**src/rtl/sn76489_pkg.sv**
```systemverilog
// sn76489_pkg: register codes, bus-master state encoding and register-class helper for SN76489 initiators
package sn76489_pkg;
  localparam logic [2:0] REG_FREQ1      = 3'b000;
  localparam logic [2:0] REG_FREQ2      = 3'b010;
  localparam logic [2:0] REG_FREQ3      = 3'b001;
  localparam logic [2:0] REG_ATT1       = 3'b100;
  localparam logic [2:0] REG_ATT2       = 3'b110;
  localparam logic [2:0] REG_ATT3       = 3'b101;
  localparam logic [2:0] REG_ATT_NOISE  = 3'b111;
  localparam logic [2:0] REG_NOISE_CTRL = 3'b011;
  typedef enum logic [1:0] {IDLE, SETUP, STROBE, RELEASE} state_t;
  function automatic logic is_freq_reg(input logic [2:0] code);
    return !code[2] && code != REG_NOISE_CTRL;
  endfunction
endpackage

```
**src/rtl/sn76489_byte_encoder.sv**
```systemverilog
// sn76489_byte_encoder: maps a register write onto the PSG latch byte, optional data byte and two-byte flag
module sn76489_byte_encoder
  import sn76489_pkg::*;
(
  input  logic [2:0] code,
  input  logic [9:0] value,
  output logic [7:0] latch_byte,
  output logic [7:0] data_byte,
  output logic       two_byte
);
  logic [3:0] nibble;
  assign two_byte   = is_freq_reg(code);
  assign nibble     = two_byte ? value[9:6] : code == REG_NOISE_CTRL ? {value[1:0], value[2], 1'b0} : value[3:0];
  assign latch_byte = {nibble, code, 1'b1};
  assign data_byte  = {value[5:0], 2'b00};
endmodule

```
**src/rtl/sn76489_bus_master.sv**
```systemverilog
// sn76489_bus_master: turns register-write requests into nCE/nWE/ready byte handshakes on the PSG bus
// Optional stuck-ready abort enabled by defining SN76489_BUS_MASTER_TIMEOUT_EN.
module sn76489_bus_master
  import sn76489_pkg::*;
#(
  parameter int TIMEOUT_CYCLES = 64
) (
  input  logic       clock,
  input  logic       nReset,
  input  logic       reqValid,
  output logic       reqReady,
  input  logic [2:0] reqReg,
  input  logic [9:0] reqValue,
  output logic [7:0] d,
  output logic       nCE,
  output logic       nWE,
  input  logic       ready,
  output logic       busy,
  output logic       timeoutErr
);
  state_t     state, next_state;
  logic [7:0] latch_byte, data_byte, data_q;
  logic       two_byte, pending, abort;

  sn76489_byte_encoder u_enc (
    .code      (reqReg),
    .value     (reqValue),
    .latch_byte(latch_byte),
    .data_byte (data_byte),
    .two_byte  (two_byte)
  );

  assign reqReady = state == IDLE;
  assign busy     = state != IDLE;
  assign nCE      = !(state == SETUP || state == STROBE);
  assign nWE      = state != STROBE;

`ifdef SN76489_BUS_MASTER_TIMEOUT_EN
  localparam int CW = $clog2(TIMEOUT_CYCLES + 1);
  logic [CW-1:0] cnt;
  assign abort = state == STROBE && !ready && cnt == CW'(TIMEOUT_CYCLES - 1);
  // STROBE-cycle counter, zero outside STROBE so each strobe starts fresh; abort flagged during RELEASE
  always_ff @(posedge clock or negedge nReset)
    if (!nReset) begin
      cnt        <= '0;
      timeoutErr <= 1'b0;
    end else begin
      cnt        <= state == STROBE ? cnt + 1'b1 : '0;
      timeoutErr <= abort;
    end
`else
  assign abort      = 1'b0;
  assign timeoutErr = TIMEOUT_CYCLES < 0;
`endif

  // next-state: one SETUP, strobe until ready (or abort), one RELEASE, then second byte or idle
  always_comb begin
    next_state = state;
    case (state)
      IDLE:    next_state = reqValid ? SETUP : IDLE;
      SETUP:   next_state = STROBE;
      STROBE:  next_state = (ready || abort) ? RELEASE : STROBE;
      default: next_state = pending ? SETUP : IDLE;
    endcase
  end

  // state, bus byte and pending data byte; d only moves on entry to SETUP so it is stable while nCE is low
  always_ff @(posedge clock or negedge nReset)
    if (!nReset) begin
      state   <= IDLE;
      d       <= 8'h00;
      data_q  <= 8'h00;
      pending <= 1'b0;
    end else begin
      state <= next_state;
      if (state == IDLE && reqValid) begin
        d       <= latch_byte;
        data_q  <= data_byte;
        pending <= two_byte;
      end else if (state == RELEASE && pending) begin
        d       <= data_q;
        pending <= 1'b0;
      end else if (abort) begin
        pending <= 1'b0;
      end
    end
endmodule

```
**config.mk**
```make
export PLATFORM = asap7
export DESIGN_NAME = sn76489_bus_master
export DESIGN_NICKNAME = d
export VERILOG_FILES = /design/src/rtl/sn76489_pkg.sv /design/src/rtl/sn76489_byte_encoder.sv /design/src/rtl/sn76489_bus_master.sv
export SDC_FILE = /design/constraint.sdc
export NUM_CORES = 1
export LEC_CHECK = 0
export BUFFER_PORTS_ARGS = -buffer_cell BUFx3_ASAP7_75t_R
export CELL_PAD_IN_SITES_DETAIL_PLACEMENT = 1
export CELL_PAD_IN_SITES_GLOBAL_PLACEMENT = 2
export CORE_MARGIN = 0.75
export CORE_UTILIZATION = 25
export CORNER = TC
export CTS_BUF_LIST = BUFx4_ASAP7_75t_R BUFx8_ASAP7_75t_R
export CTS_CLUSTER_SIZE = 12
export DETAILED_ROUTE_END_ITERATION = 16
export PLACE_DENSITY = 0.63
export SLEW_MARGIN = 5
export SYNTH_ARGS = -nofsm -noshare
export SYNTH_HDL_FRONTEND = slang
export SYNTH_SLANG_ARGS = --single-unit
```
**constraint.sdc**
```tcl
# times in ps, capacitances in fF
create_clock -name clock -period 645 [get_ports clock]
set_clock_uncertainty 10 [all_clocks]
set_input_delay 129 -clock clock [delete_from_list [all_inputs] [get_ports clock]]
set_output_delay 129 -clock clock [all_outputs]
set_load 10 [all_outputs]
```
==> After elaboration in Yosys (flattened, before gate mapping) <==
Cells that the tools add are included.
{ "word_totals": {"register_bits": 17, "word_cells": 29, "output_inout_bits": 13, "inputBits": 17} }
{ "classes": {"n_eq_ne": 6, "n_reduce_logical": 9, "n_mux": 10} }
{ "ops": {"columns": ["operator", "n"], "rows": [
  ["$mux 8", 2],
  ["$mux 4", 2],
  ["$pmux 2 s3", 1],
  ["$mux 1", 5],
  ["$eq 2x2->1 const B", 2],
  ["$reduce_bool 2->1", 2],
  ["$eq 3x2->1 const B", 1],
  ["$logic_and 1x1->1", 3],
  ["$ne 3x2->1 const B", 1],
  ["$eq 2x1->1 const B", 1],
  ["$logic_not 1->1", 2],
  ["$logic_not 2->1", 1],
  ["$ne 2x2->1 const B", 1],
  ["$logic_or 1x1->1", 1]
]} }

==> Logic depth before layout (Yosys ltp) <==
Gate-level depths: netlist of the first run.
{ "logic_depth": {"depth_word": 4, "ltp_mapped": 6, "depth_no_buf": 3} }

==> Hierarchy <==
Synthesis of the first run repeated with hierarchy kept, for this count alone.
{ "unflattened": {"cells_unflattened": 119, "hier_area_um2": 16.680} }
{ "by_module_without_submodules": {"columns": ["module", "n_inst", "seq_area_each_um2", "cells_each", "area_per_inst_um2"], "rows": [
  ["sn76489_bus_master", 1, 7.203, 91, 14.230],
  ["sn76489_byte_encoder", 1, 0.000, 28, 2.449]
]} }

==> Worst setup path after synthesis of the first run <==
OpenSTA, ideal clock, no wires.
{ "synth_timing": {"path_type": "flip-flop to output port", "from": "register state[1]", "to": "output reqReady", "path_buffers": 1, "t_required_ps": 506.0, "setup_slack_ps": 297.8, "t_arrival_ps": 208.2, "stages_incl_launch_ff": 4, "path_cell_list": "DFFASRHQNx1 BUFx12f NAND2x1 INVx1"} }
{ "synth_between": {"elab_chain_len": 1} }
{ "synth_rtl": {"columns": ["element", "line", "source"], "rows": [
  ["from (decl)", "sn76489_bus_master.sv:21", "state_t state, next_state;"],
  ["from (signal assigned)", "sn76489_bus_master.sv:75", "state <= next_state;"],
  ["$logic_not 2->1", "sn76489_bus_master.sv:33", "assign reqReady = state == IDLE;"],
  ["to (decl)", "sn76489_bus_master.sv:11", "output logic reqReady,"]
]} }
Every way passes these cells.

==> Final worst setup path of the first run <==
{ "layout_timing": {"from": "register state[0]", "to": "output nCE"} }
{ "layout_between": {"elab_chain_len": 3, "word_cells_on_any_way": 4, "cone_classes": "2 x eq/ne; 2 x reduce/logical"} }
{ "layout_rtl": {"columns": ["element", "line", "source"], "rows": [
  ["$eq 2x1->1 / $eq 2x2->1 (equally long branches)", "sn76489_bus_master.sv:35", "assign nCE = !(state == SETUP || state == STROBE);"],
  ["$logic_or 1x1->1 (*)", "sn76489_bus_master.sv:35", null],
  ["$logic_not 1->1 (*)", "sn76489_bus_master.sv:35", null],
  ["to (decl)", "sn76489_bus_master.sv:15", "output logic nCE,"]
]} }
Every way passes the cells marked *; elsewhere a longest branch is shown, timed or not.

==> metrics, run 1 <==
Setup crit end kind=primary output; Die Span X=9.06 um; Worst setup SP type=register; Hold Crit Class=reg -> reg; total die area=a little over 80 um2; max incr delay on CP=~110 ps; drt drc=0; core area=approximately 55 um2; setup TNS=0 ps; drt via density=between 5 and 6; Die Ht=9.06 um; synth unique cells=31; clock-pin slew on the worst setup and hold paths=about 20 ps; Detailed Routing Iterations Pass 1=3; worst-margin pin slew=approximately 120 ps; Overall Global Routing Usage=4.91%; DRT antenna net count=0; Final Routed Wirelength=slightly below 300 um; CTS Buf Count=3; critical-path maximum fanout=10; worst-case clock buffer depth=2; WP data required=around 510 ps; DR WL M4=around 26 um; CP arrival=around 250 ps; most frequent cells in the layout=BUFx3 (28), DFFASRHQNx1 (17), TIEHIx1 (17); crit path cell chain=XNOR2x2 -> BUFx3; Internal=roughly 0.00011 W; CTS sink count=17; commonest non-fill, non-tap cell in the layout=BUFx3; Final Cell Area=between 15 and 20 um2; syn avg cell area=0.159 um2; slew margin rel.=between 60% and 70%; YS warnings=1; post-synthesis sequential area ratio=45.1%; crit path max-delay cell type=DFFASRHQNx1; hold_sp=d[1]; switching pwr=0.000103 W; worst setup path category=reg -> out; DP HPWL=227 um; P per Cell Area=11600 nW/um2; Fillers=324; sw frac=48.1%; Worst R2R Setup Slack=371 ps; final hold vios=0; min Tclk post-route=roughly 390 ps; pin count of the biggest net entering global routing=21; vias in the first global route=1008; CTS hold repair buffers=0; Mapped Area=14.3 um2; I/O Pins=30; Routed WL per cell=~1.6 um; first-pass GRT wire length=between 400 and 500 um; share of post-route cells with drive strength above 1=between 30% and 40%; Clk Latency, worst-skew pair=51 ps; n_diodes=0; outcome=finished clean; M3 WL=roughly 130 um; static leakage=about 11 nW; RSZ-0062 raised after global routing=no; Yosys reg bits=17; reg2reg start=state[0]; Iteration-0 DRC Markers=37; CTS tree=built; H-tree level count=1; Post-CTS Setup Repair Bufs=0; Rows=27; Flop pwr share=roughly 33%; Max VDD drop=roughly 1700 uV; final setup violation count=0; CP Launch Point=state[0]; routability cong.=between 0.5 and 0.6; cell chosen for the clock root=BUFx4; detailed-routing wirelength on M2=between 100 and 150 um; total power=approximately 0.00021 W; Overflow after GRT=0; IO Port Bufs=28; Placed Area=about 18 um2; Initial Util=between 20% and 30%; Post-Syn Instances=90; area delta synth->final=29.1%; Clk pwr share=9.9%; Logic pwr share=57.2%; Max Fclk=between 2000 and 3000 MHz; max-cap violations=0; Final Cycle Share=between 50 and 60%; fin nets=150; fin. max-slew vios=0; DR vias=952; PostCTS Resize Cnt=0
final cells by class:
cell class	instances	area (um2)	share of cell area, %
flip-flops and latches	17	6.44	34.9
multi-input cells	50	6.14	33.3
repair buffers	28	2.45	13.3
well taps	54	1.57	8.53
tie cells	18	0.787	4.27
inverters	15	0.656	3.55
clock buffers	4	0.408	2.21
logic make-up after synthesis:
logic type	after synthesis	share of synthesized area [%]
compound gates	27	25.4
simple gates	22	16.4
buf+inv	21	11.4
flops	17	45.1
other cells	2	0.612
xor+xnor	1	1.12
worst max-delay path: cells and delay by family, from the launching register on:
family,cells,cell delay (ps)
xor gates and xnor gates,1,54
buffers and inverters,1,30
DFF,1,110
registers in the layout, summed over array words and instances, names as in the netlist:
| register | flops |
|---|---|
| d | 8 |
| data_q | 6 |
| pending | 1 |
| state | 2 |
per-layer routing:
layer	part of all wire (%)	GRT usage (%)	vias up
M4	9.0	2.23	12
M2	44	11.2	527
M6	0	0	0
M3	44	9.03	46
M1	-	-	367
M5	2.4	1.57	0
M7	0	0	-
per-stage QoR:
step	worst slack (ps)	instances	hold WS [ps]	util (%)
final	259	186	48.8	33.7
after global routing	252	186	51.1	33.7
after CTS	258	186	49.6	33.7
after detailed placement	316	182	49.5	33.0
after global placement	319	182	48.3	33.0
after floorplan	298	106	45.5	-
power groups by stage:
| stage | combinational [W] | clock, W | sequential [W] |
|---|---|---|---|
| 4_1_cts | 0.000124 | 0.0000216 | 0.0000711 |
| 2_1_floorplan | 0.000117 | 0 | 0.0000619 |
| 3_5_place_dp | 0.000123 | 0 | 0.0000720 |
| 6_report | 0.000123 | 0.0000212 | 0.0000707 |
| 3_3_place_gp | 0.000123 | 0 | 0.0000713 |
| 5_1_grt | 0.000128 | 0.0000225 | 0.0000722 |
cells in the mapped netlist, drive strengths merged:
master     count  area (um2)
DFFASRHQN     17        6.44
INV           15       0.656
AO21           9       0.787
BUF            6       0.977
NAND2          6       0.525
NOR2           5       0.437
AND3           3       0.379
AO221          3       0.437
OA31           3       0.656
OR2            3       0.262
AND4           2       0.204
AOI211         2       0.350
AOI21          2       0.233
AND2           1      0.0875
AO211          1       0.233
AO32           1       0.131
NAND3          1       0.160
NOR3           1       0.292
OA211          1       0.117
OA21           1       0.102
OA222          1       0.175
OA22           1       0.146
OAI21          1       0.117
OAI22          1       0.146
TIEHI          1      0.0437
TIELO          1      0.0437
XNOR2          1       0.160
worst paths after layout:
path                             endpoint  cells after the start
worst max-delay path                  nCE                      2
worst min-delay path                 d[1]                      1
worst max register to register       d[6]                      3
worst min register to register       d[1]                      1
max in group asynchronous         pending                      1
min in group asynchronous       data_q[7]                      1
Note: power is estimated with default switching activity, not from simulation.
==> run 2, diff against run 1 <==
ABC_AREA = 1   (was not set)
PLACE_DENSITY = 0.64   (was 0.63)
clock period = 390 ps   (was 645 ps; I/O delays follow)
==> metrics, run 2 <==
max-cap violations=0 (unchanged); Die Ht=9.52 um (+5.0%); Die Span X=9.52 um (+5.0%); Iteration-0 DRC Markers=15 (-59%); CTS sink count=17 (unchanged); Detailed Routing Iterations Pass 1=3 (unchanged); Overall Global Routing Usage=4.33% (-0.58 points); M2 usage=9.84% (-1.4 points); RSZ-0062 raised after global routing=no; Flop pwr share=29.7% (-3.3 points); cell chosen for the clock root=BUFx4; Fillers=376 (+16%); DR vias=994 (+4.4%); gr busiest metal=M2; routability cong.=0.478 (-4.7%); setup TNS=0 ps (unchanged); M3 GRT Util=7.92% (-1.1 points); Yosys reg bits=17 (unchanged); Max Fclk=3090 MHz; total power=0.000360 W (+68%); CTS Buf Count=3 (unchanged); Commonest cells post-synth=INVx1 (23), DFFASRHQNx1 (17), NOR2x1 (14); final hold vios=0 (unchanged); CP arrival=235 ps (-12 ps); worst-case clock buffer depth=2 (unchanged); vias in the first global route=1065 (+5.7%); most frequent cell after synthesis=INVx1; min Tclk post-route=~320 ps; PostCTS Resize Cnt=0 (unchanged); Hold Crit Class=in -> async; worst setup path category=reg -> out; WP data required=302 ps (-204 ps); critical-path maximum fanout=6 (-4); drt drc=0 (unchanged); register area=6.44 um2 (unchanged); final setup violation count=0 (unchanged); I/O Pins=30 (unchanged); Max VDD drop=1890 uV (+11%); worst-case reg-to-reg path depth=5 (+2); cell taking the most area after synthesis=DFFASRHQNx1; first-pass GRT wire length=481 um (-1.6%); n_diodes=0 (unchanged); post-synthesis sequential area ratio=40.1% (-5.0 points); worst-margin pin slew=95.1 ps (-24.0 ps); Global Route M4 Usage=1.66% (-0.57 points); core area=62.6 um2 (+14%); outcome=finished clean; total die area=90.6 um2 (+10%); Non-Filler Instances=214 (+15%); switching pwr=0.000184 W (+79%); Clk Latency, worst-skew pair=51 ps (about the same); slew margin rel.=70.3% (+7.5 points); CTS tree=built; Setup WS pre-CTS=120 ps (-196 ps); Post-Syn Instances=113 (+26%); IO Port Bufs=28 (unchanged); Top Registers=d: 8 flops, data_q: 6 flops, state: 2 flops; Final Routed Wirelength=281 um (-3.1%); Largest Register=d; drt via density=4.64 (-9.2%); Post-CTS Setup Repair Bufs=0 (unchanged); Setup crit end kind=primary output; fin worst setup slack=66.8 ps (-192 ps); Mapped Area=16.1 um2 (+12%); Largest register FFs=8 (unchanged); area delta synth->final=27.1%; largest cells by area after synthesis=DFFASRHQNx1 (40%), OAI21x1 (8.0%), NOR2x1 (7.6%); YS warnings=1 (unchanged); clock-pin slew on the worst setup and hold paths=20 ps (about the same); synth unique cells=27 (-13%); most frequent cells in the layout=BUFx3 (28), INVx1 (23), DFFASRHQNx1 (17), TIEHIx1 (17), NOR2x1 (14); fin. max-slew vios=0 (unchanged); Internal=0.000176 W (+58%); P per Cell Area=17600 nW/um2 (+52%); Final Cycle Share=between 80% and 90%; Overflow after GRT=0 (unchanged); DP HPWL=239 um (+5.3%); DRT antenna net count=0 (unchanged); DP Cell Count=210 (+15%); Clk pwr share=9.6% (-0.3 points); Worst setup SP type=register; fin nets=174 (+16%); H-tree level count=1 (unchanged); syn avg cell area=0.142 um2 (-10%); Placed Area=20.0 um2 (+11%); area of the multi-input gates=7.52 um2 (+23%); sw frac=51.2% (+3.1 points); async set-reset flop share out of synthesis=100% (unchanged); share of post-route cells with drive strength above 1=32.1% (-4.3 points); pin count of the biggest net entering global routing=18 (-14%); ys flop type=DFFASRHQNx1; Final Cell Area=20.4 um2 (+11%); Synth top area share=40.1% (-5.0 points); Initial Util=25.7% (-0.44 points); Logic pwr share=60.7% (+3.5 points); Rows=29 (+7.4%); static leakage=12.5 nW (+13%); CTS hold repair buffers=0 (unchanged); Routed WL per cell=1.31 um (-16%); commonest non-fill, non-tap cell in the layout=BUFx3
## run 2: logic make-up (layout without fill, tap and decap cells)
kind of cell,count (synthesis),in the layout,synth area share [%]
flip-flops,17,17,40.1
AO/OA/AOI/OAI,20,20,14.1
AND/OR/NAND/NOR,43,43,31.7
buffers and inverters,30,57,12.6
other,2,18,0.544
XOR/XNOR,1,1,0.997
## run 2: layer usage
layer,wire (um),up-vias
M2,113,523
M4,22,20
M3,131,46
M1,-,405
M7,0,-
M5,13,0
M6,0,0
## run 2: power groups by stage
stage	combinational (W)	sequential (W)	clock, W
global placement	0.000220	0.000108	0
CTS	0.000222	0.000108	0.0000350
global route	0.000229	0.000109	0.0000372
detailed placement	0.000221	0.000109	0
floorplan	0.000202	0.0000982	0
finish	0.000218	0.000107	0.0000347
## run 2: worst max-delay path: stages (launching register included)
cell,delay [ps]
DFFASRHQNx1,97
INVx1,25
NOR2x1,16
INVx1,14
BUFx3,31
## run 2: final timing paths
path                        startpoint  slack (ps)   endpoint
setup / recovery              state[0]          67        nWE
hold / removal                  nReset          12       d[3]
setup reg to reg              state[1]         119       d[4]
hold reg to reg                   d[1]          59       d[1]
max in group asynchronous       nReset         338  data_q[7]
min in group clock         reqValue[4]          32  data_q[6]
## run 2: area by class of cell
| cell class | instances | share of cell area, % |
|---|---|---|
| multi-input combinational | 64 | 36.8 |
| timing repair buffer | 28 | 12.0 |
| clock buffer | 4 | 2.00 |
| sequential | 17 | 31.5 |
| inverter | 25 | 5.56 |
| tap | 58 | 8.27 |
| tie | 18 | 3.85 |
## run 2: through the flow
step,utilization (%),hold slack (ps)
global route,32.7,12.4
global placement,32.0,60.6
floorplan,-,46.8
detailed placement,32.0,59.2
finish,32.7,12.3
CTS,32.7,13.7
==> run 3, diff against run 2 <==
PLACE_DENSITY = 0.66   (was 0.64)
clock period = 265 ps   (was 390 ps; I/O delays follow)
==> metrics, run 3 (synthesis gave the netlist of run 2 again) <==
outcome=finished, violations left; violations in the final reports=setup timing; final hold vios=0 (unchanged); Rows=29 (unchanged); IO Port Bufs=28 (unchanged); worst-case clock buffer depth=2 (unchanged); Max Fclk=around 3800 MHz; detailed-routing wirelength on M2=116 um (+2.7%); CTS Buf Count=3 (unchanged); DP HPWL=246 um (+2.9%); Non-Filler Instances=229 (+7.0%); Internal=0.000308 W (+76%); Detailed Routing Iterations Pass 1=2 (-1); Final Routed Wirelength=303 um (+7.8%); CP arrival=203 ps (-33 ps); Largest Register=d; max incr delay on CP=65 ps (-32 ps); drt drc=0 (unchanged); Flop pwr share=24.6% (-5.1 points); Die Span X=9.52 um (unchanged); pin count of the biggest net entering global routing=18 (unchanged); Clk Latency, worst-skew pair=50 ps (about the same); Largest register FFs=8 (unchanged); core area=62.6 um2 (unchanged); DR vias=1089 (+9.6%); fin nets=189 (+8.6%); most frequent cells in the layout=BUFx3 (36), INVx1 (20), DFFASRHQNx1 (17), TIEHIx1 (17), NOR2x1 (13); P per Cell Area=26900 nW/um2 (+52%); most used cell, CP=BUFx6f; crit path cell chain=BUFx6f -> XNOR2x2 -> BUFx6f; worst hold slack=4.27 ps (-8.08 ps); DP Cell Count=213 (+1.4%); vias in the first global route=1173 (+10%); area delta synth->final=38.1%; Max VDD drop=3360 uV (+78%); Setup WS pre-CTS=12.9 ps (-107 ps); Setup crit end kind=primary output; Initial Util=25.7% (unchanged); static leakage=15.2 nW (+21%); n_diodes=0 (unchanged); routability cong.=0.484 (+1.2%); Overflow after GRT=0 (unchanged); Final Cycle Share=100%; DR WL M4=19 um (-14%); drt via density=4.76 (+2.4%); CTS tree=built; Clk pwr share=8.6% (-1.0 points); RSZ-0062 raised after global routing=yes; commonest non-fill, non-tap cell in the layout=BUFx3; I/O Pins=30 (unchanged); share of post-route cells with drive strength above 1=40.4% (+8.3 points); DRT antenna net count=0 (unchanged); min Tclk post-route=266 ps; H-tree level count=1 (unchanged); cell chosen for the clock root=BUFx4; M3 WL=154 um (+18%); critical-path maximum fanout=4 (-2); worst-margin pin slew=55.3 ps (-39.7 ps); fin worst setup slack=-0.523 ps (-67.3 ps); worst setup path category=reg -> out; WP data required=202 ps (-100 ps); first-pass GRT wire length=523 um (+8.7%); slew margin rel.=82.7% (+12 points); fin. max-slew vios=0 (unchanged); Top Registers=d: 8 flops, data_q: 6 flops, state: 2 flops; CTS sink count=17 (unchanged); sw frac=48.3% (-2.9 points); Die Ht=9.52 um (unchanged); Worst setup SP type=register; Routed WL per cell=1.32 um (+0.77%); Hold Crit Class=in -> async; Logic pwr share=66.7% (+6.0 points); switching pwr=0.000288 W (+56%); crit path max-delay cell type=DFFASRHQNx1; Final Util=35.5% (+2.8 points); final setup violation count=1 (+1); total die area=90.6 um2 (unchanged); max-cap violations=0 (unchanged); clock-pin slew on the worst setup and hold paths=20 ps (about the same); Iteration-0 DRC Markers=9 (-6); Overall Global Routing Usage=4.60% (+0.28 points)
-- run 3: per-stage QoR --
step / setup TNS, ps / total power (W) / area [um2]
2_1_floorplan: 0 / 0.000443 / 16.8
3_3_place_gp: 0 / 0.000494 / 20.4
3_5_place_dp: 0 / 0.000496 / 20.4
4_1_cts: -0.486 / 0.000581 / 21.5
5_1_grt: -27.6 / 0.000619 / 22.2
6_report: -0.523 / 0.000596 / 22.2
-- run 3: area by class of cell --
class | instances | area, um2
flip-flops and latches | 17 | 6.44
inverters | 25 | 1.20
well taps | 58 | 1.69
tie cells | 18 | 0.787
clock buffers | 4 | 0.408
multi-input cells | 64 | 7.58
repair buffers | 43 | 4.10
fillers | 396 | 40.4
-- run 3: final timing paths --
kind                                  start        end  depth (start not counted)  slack, ps
worst max-delay path               state[0]        nCE                          3       -0.5
min in group clock              reqValue[4]  data_q[6]                          3          7
worst max register to register     state[1]       d[7]                          7         10
max in group asynchronous            nReset   state[0]                          2        222
worst min register to register         d[0]       d[0]                          2         59
worst min-delay path                 nReset       d[3]                          2          4
-- run 3: layer usage --
metal	share of wire, %	GRT usage, %
M2	38	9.05
M3	51	9.70
M4	6.3	1.93
M5	4.3	1.73
M6	0	0
M7	0	0
-- run 3: repair_timing --
action | in CTS | in global routing
setup buffers | 5 | 6
pin swaps | 1 | 4
hold endpoints to repair | 17 | 0
gates resized for setup | 9 | 3
endpoints found under the setup margin | 4 | 8
hold buffers | 1 | 0
-- run 3: power groups by stage --
stage	combinational, W	sequential (W)	clock, W
floorplan	0.000298	0.000145	0
global placement	0.000344	0.000150	0
detailed placement	0.000346	0.000151	0
CTS	0.000381	0.000148	0.0000528
global route	0.000414	0.000150	0.0000555
finish	0.000398	0.000147	0.0000514
-- run 3: worst max-delay path, delay by kind of cell, from the launching register on --
kind | cells | cell delay [ps]
xor gates and xnor gates | 1 | 38
DFF | 1 | 65
buffers and inverters | 2 | 48
